### src/rtl/id_hazard_ctrl.sv
// ID-stage hazard controller: load-use / RAW detection against EX and MEM rd shadows,
// stall/flush/freeze pipeline controls, registered forwarding selects and a saturating stall counter.
module id_hazard_ctrl #(
  parameter int ENABLE_FWD = 1,
  parameter int CNT_W      = 16
) (
  input  logic             clk,
  input  logic             rst_n,
  input  logic             id_valid,
  input  logic [31:0]      id_inst,
  input  logic             ex_taken,
  input  logic             mem_busy,
  output logic             pc_hold,
  output logic             if_id_hold,
  output logic             if_id_flush,
  output logic             id_ex_bubble,
  output logic             pipe_freeze,
  output logic [1:0]       fwd_a,
  output logic [1:0]       fwd_b,
  output logic [CNT_W-1:0] stall_cnt
);

  localparam logic [6:0] OPC_LUI    = 7'b0110111;
  localparam logic [6:0] OPC_AUIPC  = 7'b0010111;
  localparam logic [6:0] OPC_IMM    = 7'b0010011;
  localparam logic [6:0] OPC_LOAD   = 7'b0000011;
  localparam logic [6:0] OPC_STORE  = 7'b0100011;
  localparam logic [6:0] OPC_BRANCH = 7'b1100011;
  localparam logic [6:0] OPC_JAL    = 7'b1101111;
  localparam logic [6:0] OPC_JALR   = 7'b1100111;
  localparam logic [6:0] OPC_OP     = 7'b0110011;

  typedef enum logic [1:0] {
    ST_RUN    = 2'd0,
    ST_STALL  = 2'd1,
    ST_FLUSH  = 2'd2,
    ST_FREEZE = 2'd3
  } state_t;

  logic [6:0] opcode_s;
  logic [4:0] rd_s, rs1_s, rs2_s;
  logic       uses_rs1_s, uses_rs2_s, writes_s, is_load_s, wr_s;
  logic       ldhaz_s, rawhaz_s;
  logic [1:0] fwd_a_nxt_s, fwd_b_nxt_s;
  state_t     state_s;
  logic       unused_bits_s;

  logic       ex_v_r, ex_ld_r, mem_v_r;
  logic [4:0] ex_rd_r, mem_rd_r;
  logic [1:0] fwd_a_r, fwd_b_r;
  logic [CNT_W-1:0] stall_cnt_r;

  assign opcode_s      = id_inst[6:0];
  assign rd_s          = id_inst[11:7];
  assign rs1_s         = id_inst[19:15];
  assign rs2_s         = id_inst[24:20];
  assign unused_bits_s = ^{id_inst[31:25], id_inst[14:12]};
  assign wr_s          = writes_s & (rd_s != 5'd0);

  // EX-stage priority over MEM; an unused source or a load in EX never forwards
  function automatic logic [1:0] fwd_sel(input logic used, input logic [4:0] rs,
                                         input logic exv, input logic [4:0] exrd, input logic exld,
                                         input logic memv, input logic [4:0] memrd);
    if (!used)                             fwd_sel = 2'b00;
    else if (exv && exrd == rs && !exld)   fwd_sel = 2'b01;
    else if (memv && memrd == rs)          fwd_sel = 2'b10;
    else                                   fwd_sel = 2'b00;
  endfunction

  // Register-usage decode of the ID instruction
  always_comb begin
    uses_rs1_s = 1'b0;
    uses_rs2_s = 1'b0;
    writes_s   = 1'b0;
    is_load_s  = 1'b0;
    if (id_valid) begin
      case (opcode_s)
        OPC_LUI, OPC_AUIPC, OPC_JAL: writes_s = 1'b1;
        OPC_JALR, OPC_IMM: begin
          uses_rs1_s = 1'b1;
          writes_s   = 1'b1;
        end
        OPC_LOAD: begin
          uses_rs1_s = 1'b1;
          writes_s   = 1'b1;
          is_load_s  = 1'b1;
        end
        OPC_OP: begin
          uses_rs1_s = 1'b1;
          uses_rs2_s = 1'b1;
          writes_s   = 1'b1;
        end
        OPC_STORE, OPC_BRANCH: begin
          uses_rs1_s = 1'b1;
          uses_rs2_s = 1'b1;
        end
        default: begin
          uses_rs1_s = 1'b0;
          uses_rs2_s = 1'b0;
        end
      endcase
    end else begin
      writes_s = 1'b0;
    end
  end

  // Hazard detection and the per-cycle priority decision
  always_comb begin
    ldhaz_s  = ex_v_r && ex_ld_r &&
               ((uses_rs1_s && ex_rd_r == rs1_s) || (uses_rs2_s && ex_rd_r == rs2_s));
    rawhaz_s = (ENABLE_FWD == 0) &&
               ((ex_v_r  && ((uses_rs1_s && ex_rd_r  == rs1_s) || (uses_rs2_s && ex_rd_r  == rs2_s))) ||
                (mem_v_r && ((uses_rs1_s && mem_rd_r == rs1_s) || (uses_rs2_s && mem_rd_r == rs2_s))));
    if (mem_busy)               state_s = ST_FREEZE;
    else if (ex_taken)          state_s = ST_FLUSH;
    else if (ldhaz_s || rawhaz_s) state_s = ST_STALL;
    else                        state_s = ST_RUN;
  end

  // Forwarding selects for the instruction about to enter EX
  always_comb begin
    if (ENABLE_FWD != 0 && state_s == ST_RUN) begin
      fwd_a_nxt_s = fwd_sel(uses_rs1_s, rs1_s, ex_v_r, ex_rd_r, ex_ld_r, mem_v_r, mem_rd_r);
      fwd_b_nxt_s = fwd_sel(uses_rs2_s, rs2_s, ex_v_r, ex_rd_r, ex_ld_r, mem_v_r, mem_rd_r);
    end else begin
      fwd_a_nxt_s = 2'b00;
      fwd_b_nxt_s = 2'b00;
    end
  end

  // Control outputs follow the current decision; reset forces them low asynchronously
  assign pc_hold      = rst_n & ((state_s == ST_FREEZE) | (state_s == ST_STALL));
  assign if_id_hold   = rst_n & ((state_s == ST_FREEZE) | (state_s == ST_STALL));
  assign pipe_freeze  = rst_n & (state_s == ST_FREEZE);
  assign if_id_flush  = rst_n & (state_s == ST_FLUSH);
  assign id_ex_bubble = rst_n & ((state_s == ST_FLUSH) | (state_s == ST_STALL));
  assign fwd_a        = fwd_a_r;
  assign fwd_b        = fwd_b_r;
  assign stall_cnt    = stall_cnt_r;

  // Shadow pipeline, forwarding registers and stall counter
  always_ff @(posedge clk or negedge rst_n) begin
    if (!rst_n) begin
      ex_v_r      <= 1'b0;
      ex_ld_r     <= 1'b0;
      ex_rd_r     <= 5'd0;
      mem_v_r     <= 1'b0;
      mem_rd_r    <= 5'd0;
      fwd_a_r     <= 2'b00;
      fwd_b_r     <= 2'b00;
      stall_cnt_r <= '0;
    end else begin
      if (state_s != ST_FREEZE) begin
        mem_v_r  <= ex_v_r;
        mem_rd_r <= ex_rd_r;
        fwd_a_r  <= fwd_a_nxt_s;
        fwd_b_r  <= fwd_b_nxt_s;
        if (state_s == ST_RUN) begin
          ex_v_r  <= wr_s;
          ex_rd_r <= rd_s;
          ex_ld_r <= is_load_s;
        end else begin
          ex_v_r  <= 1'b0;
          ex_rd_r <= 5'd0;
          ex_ld_r <= 1'b0;
        end
      end else begin
        mem_v_r <= mem_v_r;
      end
      if (state_s == ST_STALL && stall_cnt_r != {CNT_W{1'b1}}) begin
        stall_cnt_r <= stall_cnt_r + 1'b1;
      end else begin
        stall_cnt_r <= stall_cnt_r;
      end
    end
  end

endmodule
### config.mk
export PLATFORM = asap7
export DESIGN_NAME = id_hazard_ctrl
export DESIGN_NICKNAME = d
export VERILOG_FILES = /design/src/rtl/id_hazard_ctrl.sv
export SDC_FILE = /design/constraint.sdc
export NUM_CORES = 1
export LEC_CHECK = 0
export BUFFER_PORTS_ARGS = -buffer_cell BUFx4_ASAP7_75t_R
export CELL_PAD_IN_SITES_DETAIL_PLACEMENT = 1
export CELL_PAD_IN_SITES_GLOBAL_PLACEMENT = 2
export CORE_ASPECT_RATIO = 0.7
export CORE_MARGIN = 1.5
export CORE_UTILIZATION = 25
export CORNER = BC
export DETAILED_ROUTE_END_ITERATION = 16
export GPL_TIMING_DRIVEN = 0
export PLACE_DENSITY_LB_ADDON = 0.15
export SLEW_MARGIN = 25
export SYNTH_ARGS = -nofsm -noshare
export SYNTH_HDL_FRONTEND = slang
export SYNTH_SLANG_ARGS = --single-unit
### constraint.sdc
# times in ps, capacitances in fF
create_clock -name clk -period 550 [get_ports clk]
set_input_delay 27.5 -clock clk [delete_from_list [all_inputs] [get_ports clk]]
set_output_delay 27.5 -clock clk [all_outputs]
set_load 2 [all_outputs]
==> results.md, run 1 <==
* Status: finished, final reports clean
* FF-to-FF Start: ex_rd_r[1]$_DFFE_PN0P_
* Minimum clock period after layout at 309 ps
* # nets final at 333
* WHS at 5.74 ps
* Adder-Cell Fraction of Synth Area at 0%
* Clock Skews at 2.18 ps
* PwrDens at around 4100 nW/um2
* Reg area at 12.5 um2
* Synth Register Bits at 33
* Number of cells upsized or downsized after cts at 0
* Core ar. at ~120 um2
* Max-cap violations at 0
* Largest area contributor in the netlist: DFFASRHQNx1
* Sequential element share of the synthesized area at 41.0%
* H-tree levels at 2
* Post-synthesis average cell area at 0.148 um2
* Iter 0 DRT Violations at 59
* Largest net degree at the start of global routing at 37
* Layout Area Growth over Synthesis at 30.2%
* Setup violators final at 0
* Share of the clock period used by the worst path at 56.2%
* Placed Area at 39.0 um2
* Fraction of registers with async set/reset at 100%
* Vias in the first global route at 2114
* Power, Total at 0.163 mW
* Dpl hpwl at 629 um
* Critical Path RT at ~520 ps
* Arr. time, crit path at 281 ps
* N_diodes at 0
* Hold Crit Class: input port to asynchronous set/reset pin
* Port bufs at 50
* Largest stage delay on the critical path at 56 ps
* Clock transition at the registers of the reported paths at roughly 15 ps
* Routed Antenna Nets at 0
* R2R depth at 7
* Most used cell along the critical path: BUFx2
* Compound-cell area share of the yosys netlist at between 10% and 20%
* Critical path's slowest cell: DFFASRHQNx1
* CP Capture Type: output pin
* Worst setup path category: flip-flop to output pin
* Slew Viols, Final at 0
* Final hold violations at 0
* Leak at 22.2 nW
* Die W at between 15 and 20 um
* Num CTS Buffers at 5
* Crit path cell chain: AO22x1 > OR5x1 > OA33x2 > BUFx6f > BUFx2 > AOI21x1 > BUFx2 > BUFx4
* Netlist cell types at 35
* Critical path origin: ex_rd_r[1]$_DFFE_PN0P_
* Die area at 199 um2
* All-Layer GR Usage at 4.85%
* Global-route wire length before repair at 1.19 mm
* GRT Residual Overflow at 0
* Filler Cell Count at 685
* Clock Sinks at 33
* Wire per inst at 2.14 um
* Root Driver: BUFx4
* Post-Syn Instances at a little over 200
* Ports at 62
* Crit path max fanout at 10
* Top cell type's share of synthesized area at around two fifths
* Ys Warns at 1
* Via/cell ratio at 6.19
* Clock buffer depth at 2
* Top cells by area, synth: DFFASRHQNx1 41%, XNOR2x2 9.5%, XNOR2x1 7.4%
* Post-Route WL at just under 800 um
* Die Span Y at 12.2 um
* Share of layout cells above drive strength 1 at 35.7%
* Post-route DRC violation count at 0
* Rows at 33
* First-pass iteration count of the detailed router at 3
* Peak VDD IR at 1.06 mV
* Post-Syn Area at approximately 31 um2
* Clk Latency, worst-skew pair at just over 40 ps
* Relative slew slack at 74.6%
* Final setup TNS at 0 ps
* Initial Utilization at between 20% and 30%
* GPL Wtd Cong at 0.521
* Simple logic cell fraction of the synthesized area at between 20% and 30%
* Area of the multi-input gates at 15.3 um2
* Routed vias at 2247
* Xor and xnor area share after synthesis at around 17%
* TritonCTS clock tree: built
* Fmax achieved at 3240 MHz
* Most common flop cell mapped by yosys: DFFASRHQNx1
* Crit start category: flip-flop
* Largest family of logic cells by synthesized area: simple AND/OR/NAND/NOR gates
* RSZ-0062 raised after global routing: no
* Worst-Margin Slew at 81.4 ps
* Finished Cell Area at 39.8 um2
path summary, 6_finish.rpt:
kind,end,slack [ps]
worst max-delay path,pc_hold,241
worst min-delay path,mem_rd_r[2]$_DFFE_PN0P_,6
worst max register to register,stall_cnt[15]$_DFFE_PN0P_,312
worst min register to register,stall_cnt[15]$_DFFE_PN0P_,40
max in group asynchronous,stall_cnt[14]$_DFFE_PN0P_,519
min in group clk,ex_rd_r[3]$_DFFE_PN0P_,6
kinds of logic after synthesis:
| kind of cell | after synthesis |
|---|---|
| other cells | 1 |
| flops | 33 |
| xor+xnor | 31 |
| compound gates | 28 |
| buf+inv | 44 |
| simple gates | 69 |
routing by layer:
metal  vias up  wire (um)  GRT usage [%]
M4          36         55           2.03
M5           0         36           1.76
M2        1268        393           12.9
M7           -          0              0
M1         838          -              -
M6           0          0              0
M3         105        291           7.38
metrics by stage:
| step | instances | util, % | setup WS, ps |
|---|---|---|---|
| after global routing | 363 | 33.9 | 232 |
| after floorplan | 238 | - | 314 |
| after CTS | 363 | 33.9 | 240 |
| final | 363 | 33.9 | 241 |
| after global placement | 354 | 33.2 | 286 |
| after detailed placement | 354 | 33.2 | 287 |
Yosys cell counts, types with 2 or more instances:
cell type / n
OR4x1: 10
NOR2x1: 10
OR5x1: 12
OA211x2: 2
DFFASRHQNx1: 33
BUFx2: 5
BUFx6f: 2
XNOR2x1: 13
OAI21x1: 3
NAND2x1: 10
AND3x1: 2
INVx1: 34
XNOR2x2: 18
OA21x2: 6
AO32x1: 11
OR3x1: 12
AND2x2: 5
report_power, final:
group,switching (mW),internal [mW]
sequential,0.00437,0.0609
clock,0.0299,0.0287
combinational,0.0173,0.0220
total,0.0516,0.112
cells in the final DEF, fill, tap and decap left out, types with 2 or more instances in the layout:
master       Yosys  routed
BUFx4            0      55
INVx1           34      34
DFFASRHQNx1     33      33
TIEHIx1          1      33
XNOR2x2         18      18
XNOR2x1         13      13
OR5x1           12      12
OR3x1           12      12
AO32x1          11      11
NAND2x1         10      10
NOR2x1          10      10
OR4x1           10      10
BUFx2            5       9
OA21x2           6       6
AND2x2           5       5
OAI21x1          3       3
BUFx6f           2       2
AND3x1           2       2
OA211x2          2       2
timing repair:
item                                   in CTS  in global routing
hold buffers                                1                  0
setup endpoints to repair                   0                  0
setup buffers                               0                  0
endpoints found under the hold margin      12                  0
final cells by class:
cell class	instances	share of cell area, %
plain buffers	10	2.97
clock buffers	8	1.83
inverters	34	3.74
multi-input cells	128	38.5
flip-flops and latches	33	31.5
well taps	66	4.84
tie cells	33	3.63
repair buffers	51	13.0
critical path, delay by kind of cell (launching register included):
kind	cells	cell delay [ps]
AND/OR/NAND/NOR	1	39
AO/OA/AOI/OAI	3	68
buffers and inverters	4	75
flip-flops	1	56
state kept, by name (all words and copies together) (netlist names):
register   cells
fwd_b          2
fwd_a          2
ex_rd_r        5
ex_v_r         1
stall_cnt     16
mem_v_r        1
mem_rd_r       5
ex_ld_r        1
Power figures use the tool's default switching activity.
==> inputs of run 2 (changes only) <==
- ABC_AREA: unset -> 1
- clock period: 550 -> 270 ps (I/O delays scaled with it)
==> results.md, run 2 <==
* Status: finished, final reports clean
* Relative slew slack at between 60% and 70%
* Final setup TNS at 0 ps
* Netlist cell types at 34
* Arr. time, crit path at 240 ps
* Worst hold start: id_inst[9]
* Die W at 17.6 um
* Largest net degree at the start of global routing at 34
* Rows at 37
* Crit start category: flip-flop
* Minimum clock period after layout at 254 ps
* Sequential element share of the synthesized area at 33.6%
* Ys Warns at 1
* Global-route wire length before repair at 1.42 mm
* Worst-Margin Slew at about 110 ps
* Most used cell along the critical path: NOR2x1
* Power, Total at 0.395 mW
* H-tree levels at 2
* Hold Crit Class: input port to flip-flop
* Reg2reg end: stall_cnt[10]$_DFFE_PN0P_
* Clock buffer depth at 2
* Critical Path RT at approximately 260 ps
* Root Driver: BUFx4
* Dpl hpwl at 688 um
* Max reg flops at 16
* Clock transition at the registers of the reported paths at around 17 ps
* Fraction of registers with async set/reset at between 90% and 100%
* Most frequent cells in the layout: 57 x BUFx4, 33 x INVx1, 33 x DFFASRHQNx1, 33 x TIEHIx1, 27 x NOR2x1
* Fmax achieved at 3940 MHz
* Port bufs at 51
* Post-route DRC violation count at 0
* Die area at 232 um2
* Share of the clock period used by the worst path at 93.9%
* Leak at 28.5 nW
* Num CTS Buffers at 5
* Share of layout cells above drive strength 1 at 40.8%
* Synth Register Bits at 33
* First-pass iteration count of the detailed router at 2
* Vias in the first global route at 2631
* GPL Wtd Cong at 0.531
* Slew Viols, Final at 0
* Post-Route WL at between 800 and 900 um
* Ports at 62
* Top cells by count, synth: 33 x DFFASRHQNx1, 33 x INVx1, 29 x NOR2x1
* Crit path max fanout at 5
* FF-to-FF Start: stall_cnt[0]$_DFFE_PN0P_
* Max-cap violations at 0
* Die Span Y at ~13 um
* Largest area contributor in the netlist: DFFASRHQNx1
* Post-Syn Instances at 269
* All-Layer GR Usage at 4.88%
* Hold path endpoint: ex_rd_r[2]$_DFFE_PN0P_
* RSZ-0062 raised after global routing: no
* Iter 0 DRT Violations at 47
* TritonCTS clock tree: built
* Most common flop cell mapped by yosys: DFFASRHQNx1
* Routed vias at around 2700
* Initial Utilization at 25.6%
* Top cells by area, synth: DFFASRHQNx1 34%, OAI21x1 8.2%, XNOR2x2 6.9%
* N_diodes at 0
* Top cell type's share of synthesized area at 33.6%
* Post-Syn Area at roughly 37 um2
* Largest stage delay on the critical path at ~54 ps
* GRT Residual Overflow at 0
* Worst setup path category: flip-flop to output pin
* Crit path cell chain: XNOR2x2 > NOR2x1 > NAND3x1 > NOR2x1 > OAI21x1 > NOR2x2 > BUFx6f > AO21x1 > BUFx4
* Wire per inst at between 1.5 and 2 um
* Core ar. at 145 um2
* Routed Antenna Nets at 0
* Flop-to-flop setup slack at 17 ps
* Hold Path Depth at 4
* Layout Area Growth over Synthesis at 33.3%
* Post-synthesis average cell area at 0.138 um2
* R2R depth at 8
* PwrDens at 7970 nW/um2
* Critical path's slowest cell: DFFASRHQNx1
* # nets final at 426
* Clock Sinks at 33
* Clk Latency, worst-skew pair at ~42 ps
* Setup violators final at 0
* Peak VDD IR at 2.21 mV
* CP Capture Type: output pin
* Via/cell ratio at approximately 5.7
* Final hold violations at 0
* Filler Cell Count at 857
* Commonest non-fill, non-tap cell in the layout: BUFx4
* Clock Skews at ~2.7 ps
==> run 2: changes by cell type after synthesis, moves of 6 or more <==
cell,delta
NAND2x1,+14
OR4x1,-9
AOI21x1,+20
XNOR2x1,-13
NOR2x1,+19
XOR2x2,+11
OR3x1,-10
AO32x1,-11
INVx2,+9
OAI21x1,+23
OAI22x1,+7
OR5x1,-10
AO21x1,+6
==> run 2: area by class of cell <==
type / count / area (um2) / share of cell area, %
Buffer: 6 / 0.554 / 1.12
Multi-Input combinational cell: 184 / 21.8 / 43.9
Sequential cell: 33 / 12.5 / 25.2
Clock buffer: 8 / 1.05 / 2.12
Inverter: 45 / 2.42 / 4.88
Tap cell: 74 / 2.16 / 4.35
Timing Repair Buffer: 81 / 7.65 / 15.4
Tie cell: 33 / 1.44 / 2.91
==> run 2: what timing repair did <==
item                       in CTS  in global routing
pin swaps                       1                  5
setup endpoints to repair       1                  3
hold buffers                   11                  1
gates resized for setup         1                  1
hold endpoints to repair       38                  1
setup buffers                  10                  8
==> run 2: cells by family after synthesis <==
kind of cell | count (synthesis) | share of synthesized area (%)
AND/OR/NAND/NOR | 95 | 27.0
AO/OA/AOI/OAI | 62 | 19.6
buffers and inverters | 51 | 8.00
flip-flops | 33 | 33.6
XOR/XNOR | 27 | 11.6
other | 1 | 0.118
==> run 2: worst max path at each step <==
stage	from	to	slack [ps]	cells after the start
2_1_floorplan	stall_cnt[0]$_DFFE_PN0P_	stall_cnt[10]$_DFFE_PN0P_	43	8
3_3_place_gp	stall_cnt[0]$_DFFE_PN0P_	stall_cnt[10]$_DFFE_PN0P_	18	8
3_5_place_dp	stall_cnt[0]$_DFFE_PN0P_	stall_cnt[10]$_DFFE_PN0P_	15	8
4_1_cts	ex_rd_r[4]$_DFFE_PN0P_	id_ex_bubble	7	9
5_1_grt	stall_cnt[0]$_DFFE_PN0P_	stall_cnt[10]$_DFFE_PN0P_	4	8
6_report	ex_rd_r[4]$_DFFE_PN0P_	id_ex_bubble	16	9
==> run 2: worst max-delay path: cells and delay by family, from the launching register on <==
kind,cells,cell delay (ps)
AOI/OAI and AO/OA,2,32
and+or+nand+nor,4,50
buffers and inverters,2,34
DFF,1,54
xor gates and xnor gates,1,25
==> run 2: where the power goes <==
| group | internal (mW) | total [mW] | switching [mW] |
|---|---|---|---|
| sequential | 0.119 | 0.127 | 0.00751 |
| clock | 0.0987 | 0.168 | 0.0692 |
| combinational | 0.0536 | 0.101 | 0.0470 |
| total | 0.272 | 0.395 | 0.124 |
==> run 2: per-layer routing <==
metal | vias up | global-route usage [%] | routed length (um)
M1 | 1061 | - | -
M2 | 1479 | 12.9 | 449
M3 | 90 | 7.94 | 357
M4 | 34 | 1.82 | 55
M5 | 0 | 1.51 | 32
M6 | 0 | 0 | 0
M7 | - | 0 | 0
==> run 2: per-stage QoR <==
step                      cell area [um2]  utilization (%)  hold WS, ps  setup slack [ps]  instances
after floorplan                      38.6                -        -3.40              43.1        301
after global placement               46.0             31.7         28.3              18.4        426
after detailed placement             46.0             31.7         28.5              15.2        426
after CTS                            48.7             33.6        0.165              6.67        455
after global routing                 49.6             34.2        0.767              3.84        464
final                                49.6             34.2         1.72              16.5        464
==> inputs of run 3 (changes only) <==
- CAP_MARGIN: unset -> 20
- RECOVER_POWER: unset -> 50
- SLEW_MARGIN: 25 -> 20
==> results.md, run 3 (same netlist as run 2, synthesis figures left out) <==
* GPL Wtd Cong at 0.531
* Hold path endpoint: ex_rd_r[2]$_DFFE_PN0P_
* Setup violators final at 0
* Minimum clock period after layout at 254 ps
* Crit path cell chain: XNOR2x2 > NOR2x1 > NAND3x1 > NOR2x1 > OAI21x1 > NOR2x2 > BUFx6f > AO21x1 > BUFx4
* Fmax achieved at 3940 MHz
* Clock buffer depth at 2
* Relative slew slack at 65.0%
* Peak VDD IR at 2.21 mV
* Max reg flops at 16
* Wire per inst at 1.93 um
* Switching power at ~0.12 mW
* Clk Latency, worst-skew pair at 42 ps
* Commonest non-fill, non-tap cell in the layout: BUFx4
* R2R depth at 8
* Worst-Margin Slew at 112 ps
* Leak at 28.5 nW
* Final hold violations at 0
* Setup ws final at around 16 ps
* Post-route DRC violation count at 0
* Clock share of power at about 43%
* GRT Residual Overflow at 0
* Clock Sinks at 33
* Die Span Y at 13.2 um
* Hold Crit Class: input port to flip-flop
* Critical Path RT at about 260 ps
* Ports at just over 60
* Via/cell ratio at 5.74
* Status: finished, final reports clean
* Root Driver: BUFx4
* Worst setup path category: flip-flop to output pin
* Clock transition at the registers of the reported paths at 17 ps
* Arr. time, crit path at 240 ps
* Crit start category: flip-flop
* # nets final at 426
* Hold Path Depth at 4
* Post-Route WL at 894 um
* Flop-to-flop setup slack at approximately 17 ps
* Largest net degree at the start of global routing at 34
* Sw Share at 31.3%
* Crit path max fanout at 5
* TritonCTS clock tree: built
* CP Capture Type: output pin
* Most frequent cells in the layout: 57 x BUFx4, 34 x INVx1, 33 x DFFASRHQNx1, 33 x TIEHIx1, 27 x NOR2x1
* Slew Viols, Final at 0
* Initial Utilization at 25.6%
* Reg2reg end: stall_cnt[10]$_DFFE_PN0P_
* Die W at 17.6 um
* Share of layout cells above drive strength 1 at 40.5%
* First-pass iteration count of the detailed router at 2
* Layout Area Growth over Synthesis at 33.2%
* RSZ-0062 raised after global routing: no
* Clock Skews at 2.69 ps
* Dpl hpwl at about 700 um
* Global-route wire length before repair at 1.42 mm
* PwrDens at 7970 nW/um2
* Num CTS Buffers at 5
* Sequential Power Share at 32.1%
* All-Layer GR Usage at under 10%
* DP Worst Slack at 15.2 ps
* Die area at between 200 and 250 um2
* Filler Cell Count at 856
* Routed Antenna Nets at 0
* Worst hold start: id_inst[9]
* Port bufs at just over 50
* Share of the clock period used by the worst path at 93.9%
* Comb pwr share at 25.4%
* Largest stage delay on the critical path at roughly 54 ps
* Most used cell along the critical path: NOR2x1
* Internal power at 0.272 mW
* Final setup TNS at 0 ps
* Rows at 37
* Critical path's slowest cell: DFFASRHQNx1
* N_diodes at 0
* FF-to-FF Start: stall_cnt[0]$_DFFE_PN0P_
* Iter 0 DRT Violations at 47
* Vias in the first global route at 2631
* Core ar. at around 150 um2
* Routed vias at 2664
* Max-cap violations at 0
* H-tree levels at 2
-- run 3: worst max path at each step --
stage                                  start                         to  slack, ps  depth (start not counted)
finish                ex_rd_r[4]$_DFFE_PN0P_               id_ex_bubble         16                          9
global route        stall_cnt[0]$_DFFE_PN0P_  stall_cnt[10]$_DFFE_PN0P_          4                          8
CTS                   ex_rd_r[4]$_DFFE_PN0P_               id_ex_bubble          7                          9
detailed placement  stall_cnt[0]$_DFFE_PN0P_  stall_cnt[10]$_DFFE_PN0P_         15                          8
global placement    stall_cnt[0]$_DFFE_PN0P_  stall_cnt[10]$_DFFE_PN0P_         18                          8
floorplan           stall_cnt[0]$_DFFE_PN0P_  stall_cnt[10]$_DFFE_PN0P_         43                          8
-- run 3: per-stage QoR --
step	area, um2	utilization (%)	cells	power [mW]	hold WS (ps)
final	49.6	34.2	464	0.395	1.72
after floorplan	38.6	-	301	0.189	-3.40
after detailed placement	46.0	31.7	426	0.220	28.5
after CTS	48.7	33.6	455	0.399	0.165
after global placement	46.0	31.7	426	0.220	28.3
after global routing	49.6	34.2	464	0.411	0.767
-- run 3: cell type report --
class	count	area (um2)	share of cell area (%)
plain buffers	6	0.554	1.12
clock buffers	8	1.05	2.12
inverters	45	2.41	4.85
multi-input cells	184	21.8	44.0
flip-flops and latches	33	12.5	25.2
well taps	74	2.16	4.35
tie cells	33	1.44	2.91
repair buffers	81	7.65	15.4
-- run 3: worst max-delay path, delay by kind of cell (launching register included) --
| kind | cells | cell delay [ps] |
|---|---|---|
| compound gates | 2 | 32 |
| xor+xnor | 1 | 25 |
| buf+inv | 2 | 34 |
| flops | 1 | 54 |
| simple gates | 4 | 50 |
-- run 3: power groups by stage --
stage	Sequential, mW	Clock, mW	Combinational, mW
final	0.127	0.168	0.100
after global routing	0.127	0.178	0.105
after CTS	0.127	0.172	0.0994
after detailed placement	0.132	0	0.0885
after global placement	0.132	0	0.0882
after floorplan	0.130	0	0.0591
-- run 3: layer usage --
metal	up-vias	global-route usage, %	wire (um)
M3	90	7.94	357
M1	1061	-	-
M6	0	0	0
M2	1479	12.9	449
M4	34	1.82	55
M5	0	1.51	32
M7	-	0	0
-- run 3: repair_timing --
item                                    in CTS  in global routing
endpoints found under the setup margin       1                  3
resized for setup                            1                  1
hold buffers                                11                  1
hold endpoints to repair                    38                  1
setup buffers                               10                  8
pin swaps                                    1                  5
